## src/rtl/conv_mac_sequencer.sv

```systemverilog
// conv_mac_sequencer: streams one KxK pixel window and a KxK kernel into an external MAC, one tap per clock.
// Build option: define CONV_RESULT_RELU_EN to clamp negative dot products to zero at capture.
module conv_mac_sequencer #(
    parameter int K       = 3,
    parameter int MAC_LAT = 1,
    parameter int AW      = 4
) (
    input  logic          Clk,
    input  logic          Reset,
    input  logic          KWrEn,
    input  logic [AW-1:0] KWrAddr,
    input  logic [7:0]    KWrData,
    input  logic          PixValid,
    output logic          PixReady,
    input  logic [7:0]    PixData,
    output logic [7:0]    x,
    output logic [7:0]    y,
    output logic          AccumReset,
    input  logic [31:0]   LocalReg,
    output logic [31:0]   Result,
    output logic          ResultValid,
    input  logic          ResultReady,
    output logic          Busy
);
    localparam int N  = K * K;
    localparam int DW = (MAC_LAT > 1) ? $clog2(MAC_LAT) : 1;
    localparam logic [AW-1:0] LastTap   = AW'(N - 1);
    localparam logic [DW-1:0] LastDrain = DW'(MAC_LAT - 1);

    typedef enum logic [2:0] {LOAD, CLEAR, FEED, DRAIN, HOLD} stateT;

    stateT         state, nextState;
    logic [AW-1:0] cnt;
    logic [AW-1:0] nextTap;
    logic [DW-1:0] drainCnt;
    logic [7:0]    window [N];
    logic [7:0]    kernel [N];
    logic          pixFire;
    logic          kernWrOk;
    logic          capture;
    logic [31:0]   capValue;

    assign pixFire  = (state == LOAD) && PixValid;
    assign kernWrOk = KWrEn && ((state == LOAD) || (state == HOLD))
                      && ({1'b0, KWrAddr} < (AW + 1)'(N));
    assign capture  = (state == DRAIN) && (drainCnt == LastDrain);
    assign nextTap  = cnt + AW'(1);

`ifdef CONV_RESULT_RELU_EN
    assign capValue = LocalReg[31] ? 32'd0 : LocalReg;
`else
    assign capValue = LocalReg;
`endif

    // NOTE: clocked state uses <= so every flop updates from pre-edge values regardless of statement order.
    always_ff @(posedge Clk or posedge Reset) begin
        if (Reset) state <= LOAD;
        else       state <= nextState;
    end

    always_comb begin
        nextState = state;
        case (state)
            LOAD:    if (pixFire && cnt == LastTap) nextState = CLEAR;
            CLEAR:   nextState = FEED;
            FEED:    if (cnt == LastTap) nextState = DRAIN;
            DRAIN:   if (drainCnt == LastDrain) nextState = HOLD;
            HOLD:    if (ResultValid && ResultReady) nextState = LOAD;
            default: nextState = LOAD;
        endcase
    end

    // NOTE: every output gets a default before any condition so no path leaves it unassigned (no latch).
    always_comb begin
        PixReady   = 1'b0;
        AccumReset = Reset;
        Busy       = 1'b0;
        case (state)
            LOAD:    PixReady = !Reset;
            CLEAR:   begin AccumReset = 1'b1; Busy = 1'b1; end
            FEED:    Busy = 1'b1;
            DRAIN:   Busy = 1'b1;
            default: ;
        endcase
    end

    // Tap counter is shared by LOAD (write index) and FEED (read index); both wrap at the last tap.
    always_ff @(posedge Clk or posedge Reset) begin
        if (Reset) begin
            cnt      <= '0;
            drainCnt <= '0;
        end else begin
            if (pixFire || state == FEED)
                cnt <= (cnt == LastTap) ? '0 : nextTap;
            if (state == DRAIN)
                drainCnt <= (drainCnt == LastDrain) ? '0 : drainCnt + DW'(1);
        end
    end

    // NOTE: window and kernel are flops rather than RAM so they can be reset; a reset must discard both.
    always_ff @(posedge Clk or posedge Reset) begin
        if (Reset) begin
            for (int i = 0; i < N; i++) begin
                window[i] <= '0;
                kernel[i] <= '0;
            end
        end else begin
            if (pixFire)  window[cnt]     <= PixData;
            if (kernWrOk) kernel[KWrAddr] <= KWrData;
        end
    end

    // Operands are registered one tap ahead so the pair for cnt is on x/y throughout that FEED cycle.
    always_ff @(posedge Clk or posedge Reset) begin
        if (Reset) begin
            x <= '0;
            y <= '0;
        end else begin
            x <= '0;
            y <= '0;
            if (state == CLEAR) begin
                x <= window[0];
                y <= kernel[0];
            end else if (state == FEED && cnt != LastTap) begin
                x <= window[nextTap];
                y <= kernel[nextTap];
            end
        end
    end

    always_ff @(posedge Clk or posedge Reset) begin
        if (Reset) begin
            Result      <= '0;
            ResultValid <= 1'b0;
        end else if (capture) begin
            Result      <= capValue;
            ResultValid <= 1'b1;
        end else if (ResultValid && ResultReady) begin
            ResultValid <= 1'b0;
        end
    end
endmodule

```

## config.mk

```make
export PLATFORM = asap7
export DESIGN_NAME = conv_mac_sequencer
export DESIGN_NICKNAME = d
export VERILOG_FILES = /design/src/rtl/conv_mac_sequencer.sv
export SDC_FILE = /design/constraint.sdc
export NUM_CORES = 1
export LEC_CHECK = 0
export ABC_CLOCK_PERIOD_IN_PS = 2270
export BUFFER_PORTS_ARGS = -buffer_cell BUFx4_ASAP7_75t_R
export CAP_MARGIN = 25
export CORE_ASPECT_RATIO = 1.4
export CORE_MARGIN = 1.5
export CORE_UTILIZATION = 40
export CORNER = WC
export CTS_BUF_LIST = BUFx16f_ASAP7_75t_R
export DETAILED_ROUTE_END_ITERATION = 8
export HOLD_SLACK_MARGIN = 8.0
export PLACE_DENSITY = 0.71
export SLEW_MARGIN = 0
export SYNTH_ARGS = -nofsm -noshare
export SYNTH_HDL_FRONTEND = slang
export SYNTH_SLANG_ARGS = --single-unit
```

## constraint.sdc

```tcl
# times in ps, capacitances in fF
create_clock -name Clk -period 2270 [get_ports Clk]
set_input_delay 340.5 -clock Clk [delete_from_list [all_inputs] [get_ports Clk]]
set_output_delay 340.5 -clock Clk [all_outputs]
set_load 10 [all_outputs]
```

==> reports/metrics.cfg, run 1 <==
[die]
num_rows=84
die-height_microns=26.0
die_x_microns=19.4
die_area_sq_um=505
core_area_sq_um=371
ios=109
start_util=0.407

[power_and_ir_drop]
switching_power_uw=171
p_per_area_nw_per_um2=2630
switching_share=0.375
p_int_uw=283
pwr-share-seq=0.363
cellLeakagePower_nw=1630
power.share.clock=0.158
p_comb_frac=0.479
ir_drop_mv=1.62

[global_route]
grt_pass1_vias=8931
grt_pass1_wl_mm=4.88
grt_overflow=0
grt_use_total=0.0733
grt_max_degree=98

[timing]
fmax_mhz=1080
period_share=0.409
setup-violations-final=0
finalSetupTns_ps=0
tightest_slew_ps=260
period_needed_ps=928
hold_viol_final=0
slew_headroom=0.188
whs_ps=81.5
grt_setup_unrepaired=no
skew_ps=8.05
report.final.slew_viol_count=0

[clock_network]
cts.sinks=200
cts_tree=built
path_clk_slew_ps=18
cts_setup_buffers=0
insertion_delay_ps=87
cts_hold_buffers=0
cts_buffers=17
postCtsResizedCells=0
cts_root_buffer=BUFx16f
clockBufferDepth=2
ctsHtreeMaxLevel=4

[placed_design]
place.gp.congestion=0.554
io_buffer_count=108
place_hpwl_mm=2.07

[setup_path]
crit_arrival_ps=587
start_kind=primary input
critPathKind=in2out
cp_data_required_time_ps=1930
critPathMaxFanout=62
cp-end-kind=output pin

[synth]
ys_seq_area_frac=0.502
synth.most_common_cell=NAND2x1
syn_area_sq_um=151
synth_top_area_frac=0.502
synthArstFlopShare=1.00
syn_inst=1019
ys.flop_type=DFFASRHQNx1
ys_warn_count=1
yosys-top-cells-area=DFFASRHQNx1 (50%), OA21x2 (13%), NAND2x1 (12%)
synth_cell_types=31
synth_top_cell_by_area=DFFASRHQNx1
synth-seq-cells=200
avgSynthCellArea_sq_um=0.148
ys_top_cells_by_count=NAND2x1 (213), DFFASRHQNx1 (200), OA21x2 (199)

[layout]
seq_area_sq_um=75.8
area_delta_synth_final_pct=14.9
multi_input_area_sq_um=61.6
final_layout_size_suffix_gt1_frac=0.326
finish.utilization=0.468
nNetsFinal=1316
nFillCells=1801
n_antenna_cell=0

[routing]
vias_per_cell=6.88
drc=0
routed_wl_mm=3.04
routedWlPerCell_microns=2.11
vias=9900
firstDrtPassIters=4
first_iter_violations=279
ant_nets=0

[job]
drv_cap=0

[run_status]
status=completed

[min_path]
hp-class=reg2reg

==> path summary, 6_finish.rpt <==
| path | start | to | slack [ps] | depth (start not counted) |
|---|---|---|---|---|
| max | Reset | PixReady | 1342 | 4 |
| max reg2reg | cnt[0]$_DFFE_PP0P_ | window[40]$_DFFE_PP0P_ | 1560 | 5 |
| min | ResultValid$_DFFE_PP0P_ | ResultValid$_DFFE_PP0P_ | 82 | 1 |
| max in group asynchronous | Reset | window[57]$_DFFE_PP0P_ | 1721 | 3 |
| min reg2reg | ResultValid$_DFFE_PP0P_ | ResultValid$_DFFE_PP0P_ | 82 | 1 |
| min in group asynchronous | Reset | Result[7]$_DFFE_PP0P_ | 318 | 2 |
==> cell families (layout without fill, tap and decap cells) <==
family          count (synthesis)  count (layout)  synth area share
compound gates                319             319             0.224
xor+xnor                        2               2           0.00212
buf+inv                       194             246            0.0903
flops                         200             200             0.502
other cells                     1             200          0.000290
simple gates                  303             303             0.181
==> flip-flops by register name, summed over array words and instances (netlist names) <==
register / count
cnt: 4
window: 72
x: 8
Result: 32
y: 8
state: 3
kernel: 72
ResultValid: 1
==> final cells by class <==
class	instances	share of cell area
clock inverter	13	0.00479
tap	168	0.0282
clock buffer	17	0.0314
tie	200	0.0504
multi-input combinational	624	0.355
sequential	200	0.437
inverter	99	0.0255
timing repair buffer	117	0.0681
==> metrics by stage <==
stage / power (mW) / std cells / worst slack [ps] / cell area, sq um
detailed placement: 0.384 / 1408 / 1332 / 167
CTS: 0.457 / 1438 / 1332 / 174
floorplan: 0.356 / 1218 / 387 / 160
finish: 0.456 / 1438 / 1342 / 174
global route: 0.471 / 1438 / 1320 / 174
global placement: 0.382 / 1408 / 1333 / 167
==> power by group through the flow <==
stage                     Sequential (mW)  Clock (mW)  Combinational, mW
after global placement              0.166           0              0.216
after global routing                0.168      0.0757              0.228
after detailed placement            0.166           0              0.218
after floorplan                     0.163           0              0.193
final                               0.165      0.0722              0.218
after CTS                           0.165      0.0730              0.219
==> critical path, stage by stage <==
cell    delay, ps
BUFx4          38
INVx4          84
AND4x1         67
BUFx4          54
==> layer usage <==
layer / part of all wire / global-route usage / wire length (microns) / up-vias
M1: - / - / - / 3654
M5: 0.017 / 0.0172 / 51 / 0
M3: 0.48 / 0.141 / 1470 / 592
M2: 0.40 / 0.182 / 1230 / 5615
M4: 0.096 / 0.0195 / 291 / 39
M6: 0 / 0 / 0 / 0
M7: 0 / 0 / 0 / -
==> layout by cell type, fill, tap and decap left out, types with 5 or more instances in the layout <==
cell type	n
AO21x1	47
AOI22x1	11
BUFx4	108
DFFASRHQNx1	200
INVx1	97
AOI21x1	6
BUFx2	5
AND3x1	9
AND2x2	22
AND5x1	16
AO221x2	13
OR4x1	8
BUFx16f	17
OA21x2	199
NAND2x1	213
OAI21x1	7
OR2x2	8
OR3x1	12
NOR2x1	9
AO32x1	17
OA211x2	16
TIEHIx1	200
INVx2	9
(Power assumes the default switching activity.)
==> run 2, diff against run 1 <==
Settings changed: ABC_AREA set to 1, ABC_CLOCK_PERIOD_IN_PS 2270 to 760, PLACE_DENSITY 0.71 to 0.73.
Clock period 2270 ps to 760 ps, I/O delays scaled along.
==> run 2 against run 1 <==
  * First-iteration DRC count down 51%
  * Sequential power rose to 3.0 times the previous value
  * Final cell count up 12%
  * Combinational power rose to 3.6 times the previous value
  * Global-route usage up 0.70 points
  * Worst hold slack worse by 33 ps
  * Power rose to 3.3 times the previous value
  * Die area up 10%
  * Synthesized cell count up 12%
  * Cell area up 14%
  * Critical path depth up 2
  * Core utilization up 0.61 points
==> reports/metrics.cfg, run 2 <==
[timing]
slew_headroom=0.168
finalSetupTns_ps=0
fmax_mhz=1640
hold_viol_final=0
setup-violations-final=0
grt_setup_unrepaired=no
period_needed_ps=609
report.final.slew_viol_count=0
tightest_slew_ps=266
fin_ws_ps=151
skew_ps=8.77
period_share=0.802

[layout]
nNetsFinal=1473
seq_area_sq_um=75.8
final_layout_size_suffix_gt1_frac=0.156
layout_common_cells=DFFASRHQNx1 (200), TIEHIx1 (200), INVx1 (189)
nFillCells=2014
n_antenna_cell=0
area_delta_synth_final_pct=16.7
finish.utilization=0.474
reg_top3=kernel x72, window x72, Result x32
multi_input_area_sq_um=77.9

[global_route]
grt_use_total=0.0802
grt_overflow=0
grt_pass1_wl_mm=5.65
grt_pass1_vias=10400
grt_max_degree=87

[routing]
wl_m4_microns=251
ant_nets=0
vias=11000
drc=0
m3_length_mm=1.94
routedWlPerCell_microns=2.24
highest_layer=M5
firstDrtPassIters=4
m2Wirelength_mm=1.24
routed_wl_mm=3.60
first_iter_violations=137
vias_per_cell=6.85

[synth]
synth-seq-cells=200
synthArstFlopShare=1.00
synth_cell_types=27
syn_area_sq_um=169
synth_top_area_frac=0.448
ys.flop_type=DFFASRHQNx1
yosys-top-cells-area=DFFASRHQNx1 (45%), NAND3x1 (15%), OAI21x1 (7.8%)
avgSynthCellArea_sq_um=0.148
ys_top_cells_by_count=DFFASRHQNx1 (200), INVx1 (189), NAND3x1 (161)
synth.most_common_cell=DFFASRHQNx1
ys_seq_area_frac=0.448
synth_top_cell_by_area=DFFASRHQNx1
ys_warn_count=1
syn_inst=1143

[clock_network]
ctsHtreeMaxLevel=4
cts_root_buffer=BUFx16f
clockBufferDepth=2
cts_tree=built
postCtsResizedCells=0
cts_setup_buffers=0
cts_hold_buffers=0
insertion_delay_ps=88
cts.sinks=200
path_clk_slew_ps=21
cts_buffers=17

[die]
num_rows=89
start_util=0.406
die_x_microns=20.4
ios=109
die_area_sq_um=557
core_area_sq_um=417
die-height_microns=27.3

[min_path]
worstHoldEndpoint=ResultValid$_DFFE_PP0P_
hold_depth=2
min_from=ResultReady
hp-class=in2reg

[setup_path]
start_kind=register
path_common_cell=AND3x1
cp_num_cells=6
r2r_cells=6
crit_arrival_ps=657
slowest_stage=AND3x1
cp_cell_sequence=AND2x2, AND3x1, AND3x1, BUFx2, NAND3x1, OAI21x1
rr_startpoint=state[1]$_DFFE_PP0P_
cp_data_required_time_ps=808
cp_num_buf_inv=1
crit_family=simple AND/OR/NAND/NOR gates
cp_slowest_stage_delay_ps=162
cp-end-kind=register
reg2reg_to=window[22]$_DFFE_PP0P_
critPathMaxFanout=15
rrSetupSlack_ps=151
critPathKind=reg2reg

[power_and_ir_drop]
cellLeakagePower_nw=1690
p_int_uw=811
p_per_area_nw_per_um2=7620
p_comb_frac=0.517
ir_drop_mv=3.63
power.share.clock=0.156
pwr-share-seq=0.327
switching_power_uw=691
switching_share=0.459

[placed_design]
place_hpwl_mm=2.57
place.gp.congestion=0.573
io_buffer_count=108
pre_cts_slack_ps=155

[job]
drv_cap=0

[run_status]
status=completed

run 2: metal layers:
layer,vias up,track usage
M7,-,0
M6,0,0
M5,0,0.0277
M4,110,0.0126
M3,589,0.177
M2,6276,0.172
M1,4038,-
run 2: how the worst max path moves through the flow:
stage                                         to                  from
after floorplan                         PixReady                 Reset
after global placement    window[37]$_DFFE_PP0P_  state[1]$_DFFE_PP0P_
after detailed placement  window[22]$_DFFE_PP0P_  state[1]$_DFFE_PP0P_
after CTS                 window[22]$_DFFE_PP0P_  state[1]$_DFFE_PP0P_
after global routing      window[35]$_DFFE_PP0P_  state[1]$_DFFE_PP0P_
final                     window[22]$_DFFE_PP0P_  state[1]$_DFFE_PP0P_
run 2: worst reg2reg max path, stage delays in order (launching register included):
cell and delay [ps]:
DFFASRHQNx1 123, AND2x2 59, AND3x1 86, AND3x1 164
BUFx2 98, NAND3x1 25, OAI21x1 16
run 2: power groups by stage:
stage	Combinational (mW)	Sequential, mW	Clock [mW]
2_1_floorplan	0.669	0.480	0
3_3_place_gp	0.770	0.495	0
3_5_place_dp	0.777	0.496	0
4_1_cts	0.779	0.492	0.237
5_1_grt	0.815	0.499	0.244
6_report	0.777	0.492	0.235
run 2: cells by family after synthesis:
| logic type | after synthesis | synth area share |
|---|---|---|
| flip-flops | 200 | 0.448 |
| other | 1 | 0.000259 |
| buffers and inverters | 278 | 0.0907 |
| AND/OR/NAND/NOR | 371 | 0.264 |
| AO/OA/AOI/OAI | 291 | 0.194 |
| XOR/XNOR | 2 | 0.00190 |
run 2: stage by stage:
stage | hold WS [ps] | std cells | area (sq um) | power, mW
4_1_cts | 44.2 | 1607 | 197 | 1.51
3_3_place_gp | 81.8 | 1575 | 190 | 1.27
3_5_place_dp | 82.5 | 1575 | 190 | 1.27
5_1_grt | 47.1 | 1607 | 197 | 1.56
6_report | 48.2 | 1607 | 197 | 1.50
2_1_floorplan | 79.4 | 1342 | 178 | 1.15
run 2: layout make-up:
class / count / area share
clock buffers: 17 / 0.0276
clock inverters: 15 / 0.00968
inverters: 193 / 0.0440
multi-input cells: 664 / 0.395
flip-flops and latches: 200 / 0.384
well taps: 178 / 0.0263
tie cells: 200 / 0.0443
repair buffers: 140 / 0.0694
==> run 3, diff against run 2 <==
Settings changed: ABC_CLOCK_PERIOD_IN_PS 760 to 510.
Clock period 760 ps to 510 ps, I/O delays scaled along.
==> run 3 against run 2 <==
  * Sequential cell count is the same
  * Non-clock buffer count grew 28
  * Worst hold slack lost 36 ps
  * Register-to-register slack lost 120 ps
  * First-iteration DRC count grew 50%
  * Global-route usage is essentially flat
  * Final cell count grew 1.7%
==> reports/metrics.cfg, run 3 (synthesized netlist as in run 2, its figures left out) <==
[run_status]
status=completed

[setup_path]
rr_startpoint=cnt[0]$_DFFE_PP0P_
crit_arrival_ps=521
start_kind=register
critPathKind=reg2reg
cp_slowest_stage_delay_ps=118
cp-end-kind=register
cp_data_required_time_ps=555
critPathMaxFanout=12
reg2reg_to=y[7]$_DFF_PP0_
slowest_stage=DFFASRHQNx1
rrSetupSlack_ps=35
cp_cell_sequence=BUFx5, INVx4, BUFx3, NAND3x1, NAND2x1, NOR2x1, AOI21x1, AOI21x1, OAI21x1
path_common_cell=AOI21x1
r2r_cells=9

[clock_network]
postCtsResizedCells=0
cts_buffers=17
cts_tree=built
cts_hold_buffers=0
insertion_delay_ps=87
clockBufferDepth=2
cts.sinks=200
ctsHtreeMaxLevel=4
cts_root_buffer=BUFx16f
cts_setup_buffers=0
path_clk_slew_ps=20

[power_and_ir_drop]
p_per_area_nw_per_um2=11300
cellLeakagePower_nw=1760
p_total_mw=2.25
ir_drop_mv=4.29

[timing]
report.final.slew_viol_count=0
slew_headroom=0.269
skew_ps=9.25
grt_setup_unrepaired=no
fmax_mhz=2100
period_share=0.932
tightest_slew_ps=234
whs_ps=12.6
finalSetupTns_ps=0
setup-violations-final=0
period_needed_ps=475
hold_viol_final=0

[global_route]
grt_use_total=0.0804
grt_max_degree=96
grt_overflow=0
grt_pass1_vias=10500
grt_pass1_wl_mm=5.62

[layout]
n_antenna_cell=0
final_layout_size_suffix_gt1_frac=0.173
seq_area_sq_um=75.8
reg_top3=kernel x72, window x72, Result x32
nFillCells=2018
area_delta_synth_final_pct=18.3
layout_common_cells=DFFASRHQNx1 (200), TIEHIx1 (200), INVx1 (188)
multi_input_area_sq_um=77.9
nNetsFinal=1501

[die]
num_rows=89
die-height_microns=27.3
die_area_sq_um=557
die_x_microns=20.4
start_util=0.406
core_area_sq_um=417
ios=109

[job]
drv_cap=0

[min_path]
hp-class=in2reg
hold_depth=2
worstHoldEndpoint=ResultValid$_DFFE_PP0P_
min_from=ResultReady

[routing]
routed_wl_mm=3.62
vias_per_cell=6.77
drc=0
ant_nets=0
first_iter_violations=205
vias=11100
firstDrtPassIters=6
routedWlPerCell_microns=2.21

[placed_design]
io_buffer_count=108
place_hpwl_mm=2.70
place.gp.congestion=0.581

==> run 3: changes by cell type in the layout (fill, tap and decap cells not counted), sizes merged <==
cell / before / now
BUF: 157 / 185
CKINVDC: 2 / 1
INV: 206 / 207
==> run 3: worst max-delay path: cells and delay by family, from the launching register on <==
family	cells	cell delay, ps
AND/OR/NAND/NOR	3	80
flip-flops	1	118
buffers and inverters	3	165
AO/OA/AOI/OAI	3	66
==> run 3: final cells by class <==
cell class / count / area share
sequential: 200 / 0.379
timing repair buffer: 168 / 0.0837
inverter: 193 / 0.0435
clock buffer: 17 / 0.0273
tap: 178 / 0.0260
tie: 200 / 0.0437
clock inverter: 15 / 0.00736
multi-input combinational: 664 / 0.389
==> run 3: where the power goes <==
part,switching [mW],internal (mW)
combinational,0.766,0.420
sequential,0.111,0.614
clock,0.151,0.189
==> run 3: routing by layer <==
metal | up-vias | wire, microns | GRT usage | part of all wire
M5 | 0 | 166 | 0.0273 | 0.046
M3 | 561 | 2010 | 0.183 | 0.56
M1 | 4094 | - | - | -
M2 | 6290 | 1190 | 0.166 | 0.33
M4 | 116 | 250 | 0.0126 | 0.069
M6 | 0 | 0 | 0 | 0
M7 | - | 0 | 0 | 0
==> run 3: worst max path at each step <==
stage / slack, ps / start / cells after the start / end
after detailed placement: 38 / cnt[0]$_DFFE_PP0P_ / 9 / y[7]$_DFF_PP0_
final: 35 / cnt[0]$_DFFE_PP0P_ / 9 / y[7]$_DFF_PP0_
after floorplan: 28 / Reset / 2 / PixReady
after CTS: 34 / cnt[0]$_DFFE_PP0P_ / 9 / y[7]$_DFF_PP0_
after global placement: 44 / cnt[0]$_DFFE_PP0P_ / 9 / y[7]$_DFF_PP0_
after global routing: 22 / cnt[0]$_DFFE_PP0P_ / 9 / y[7]$_DFF_PP0_
==> run 3: metrics by stage <==
step	cells	utilization	setup WS (ps)	area, sq um
2_1_floorplan	1342	-	28.4	178
3_3_place_gp	1602	0.462	44.0	193
3_5_place_dp	1602	0.462	38.2	193
4_1_cts	1634	0.479	34.3	200
5_1_grt	1635	0.480	21.8	200
6_report	1635	0.480	34.8	200
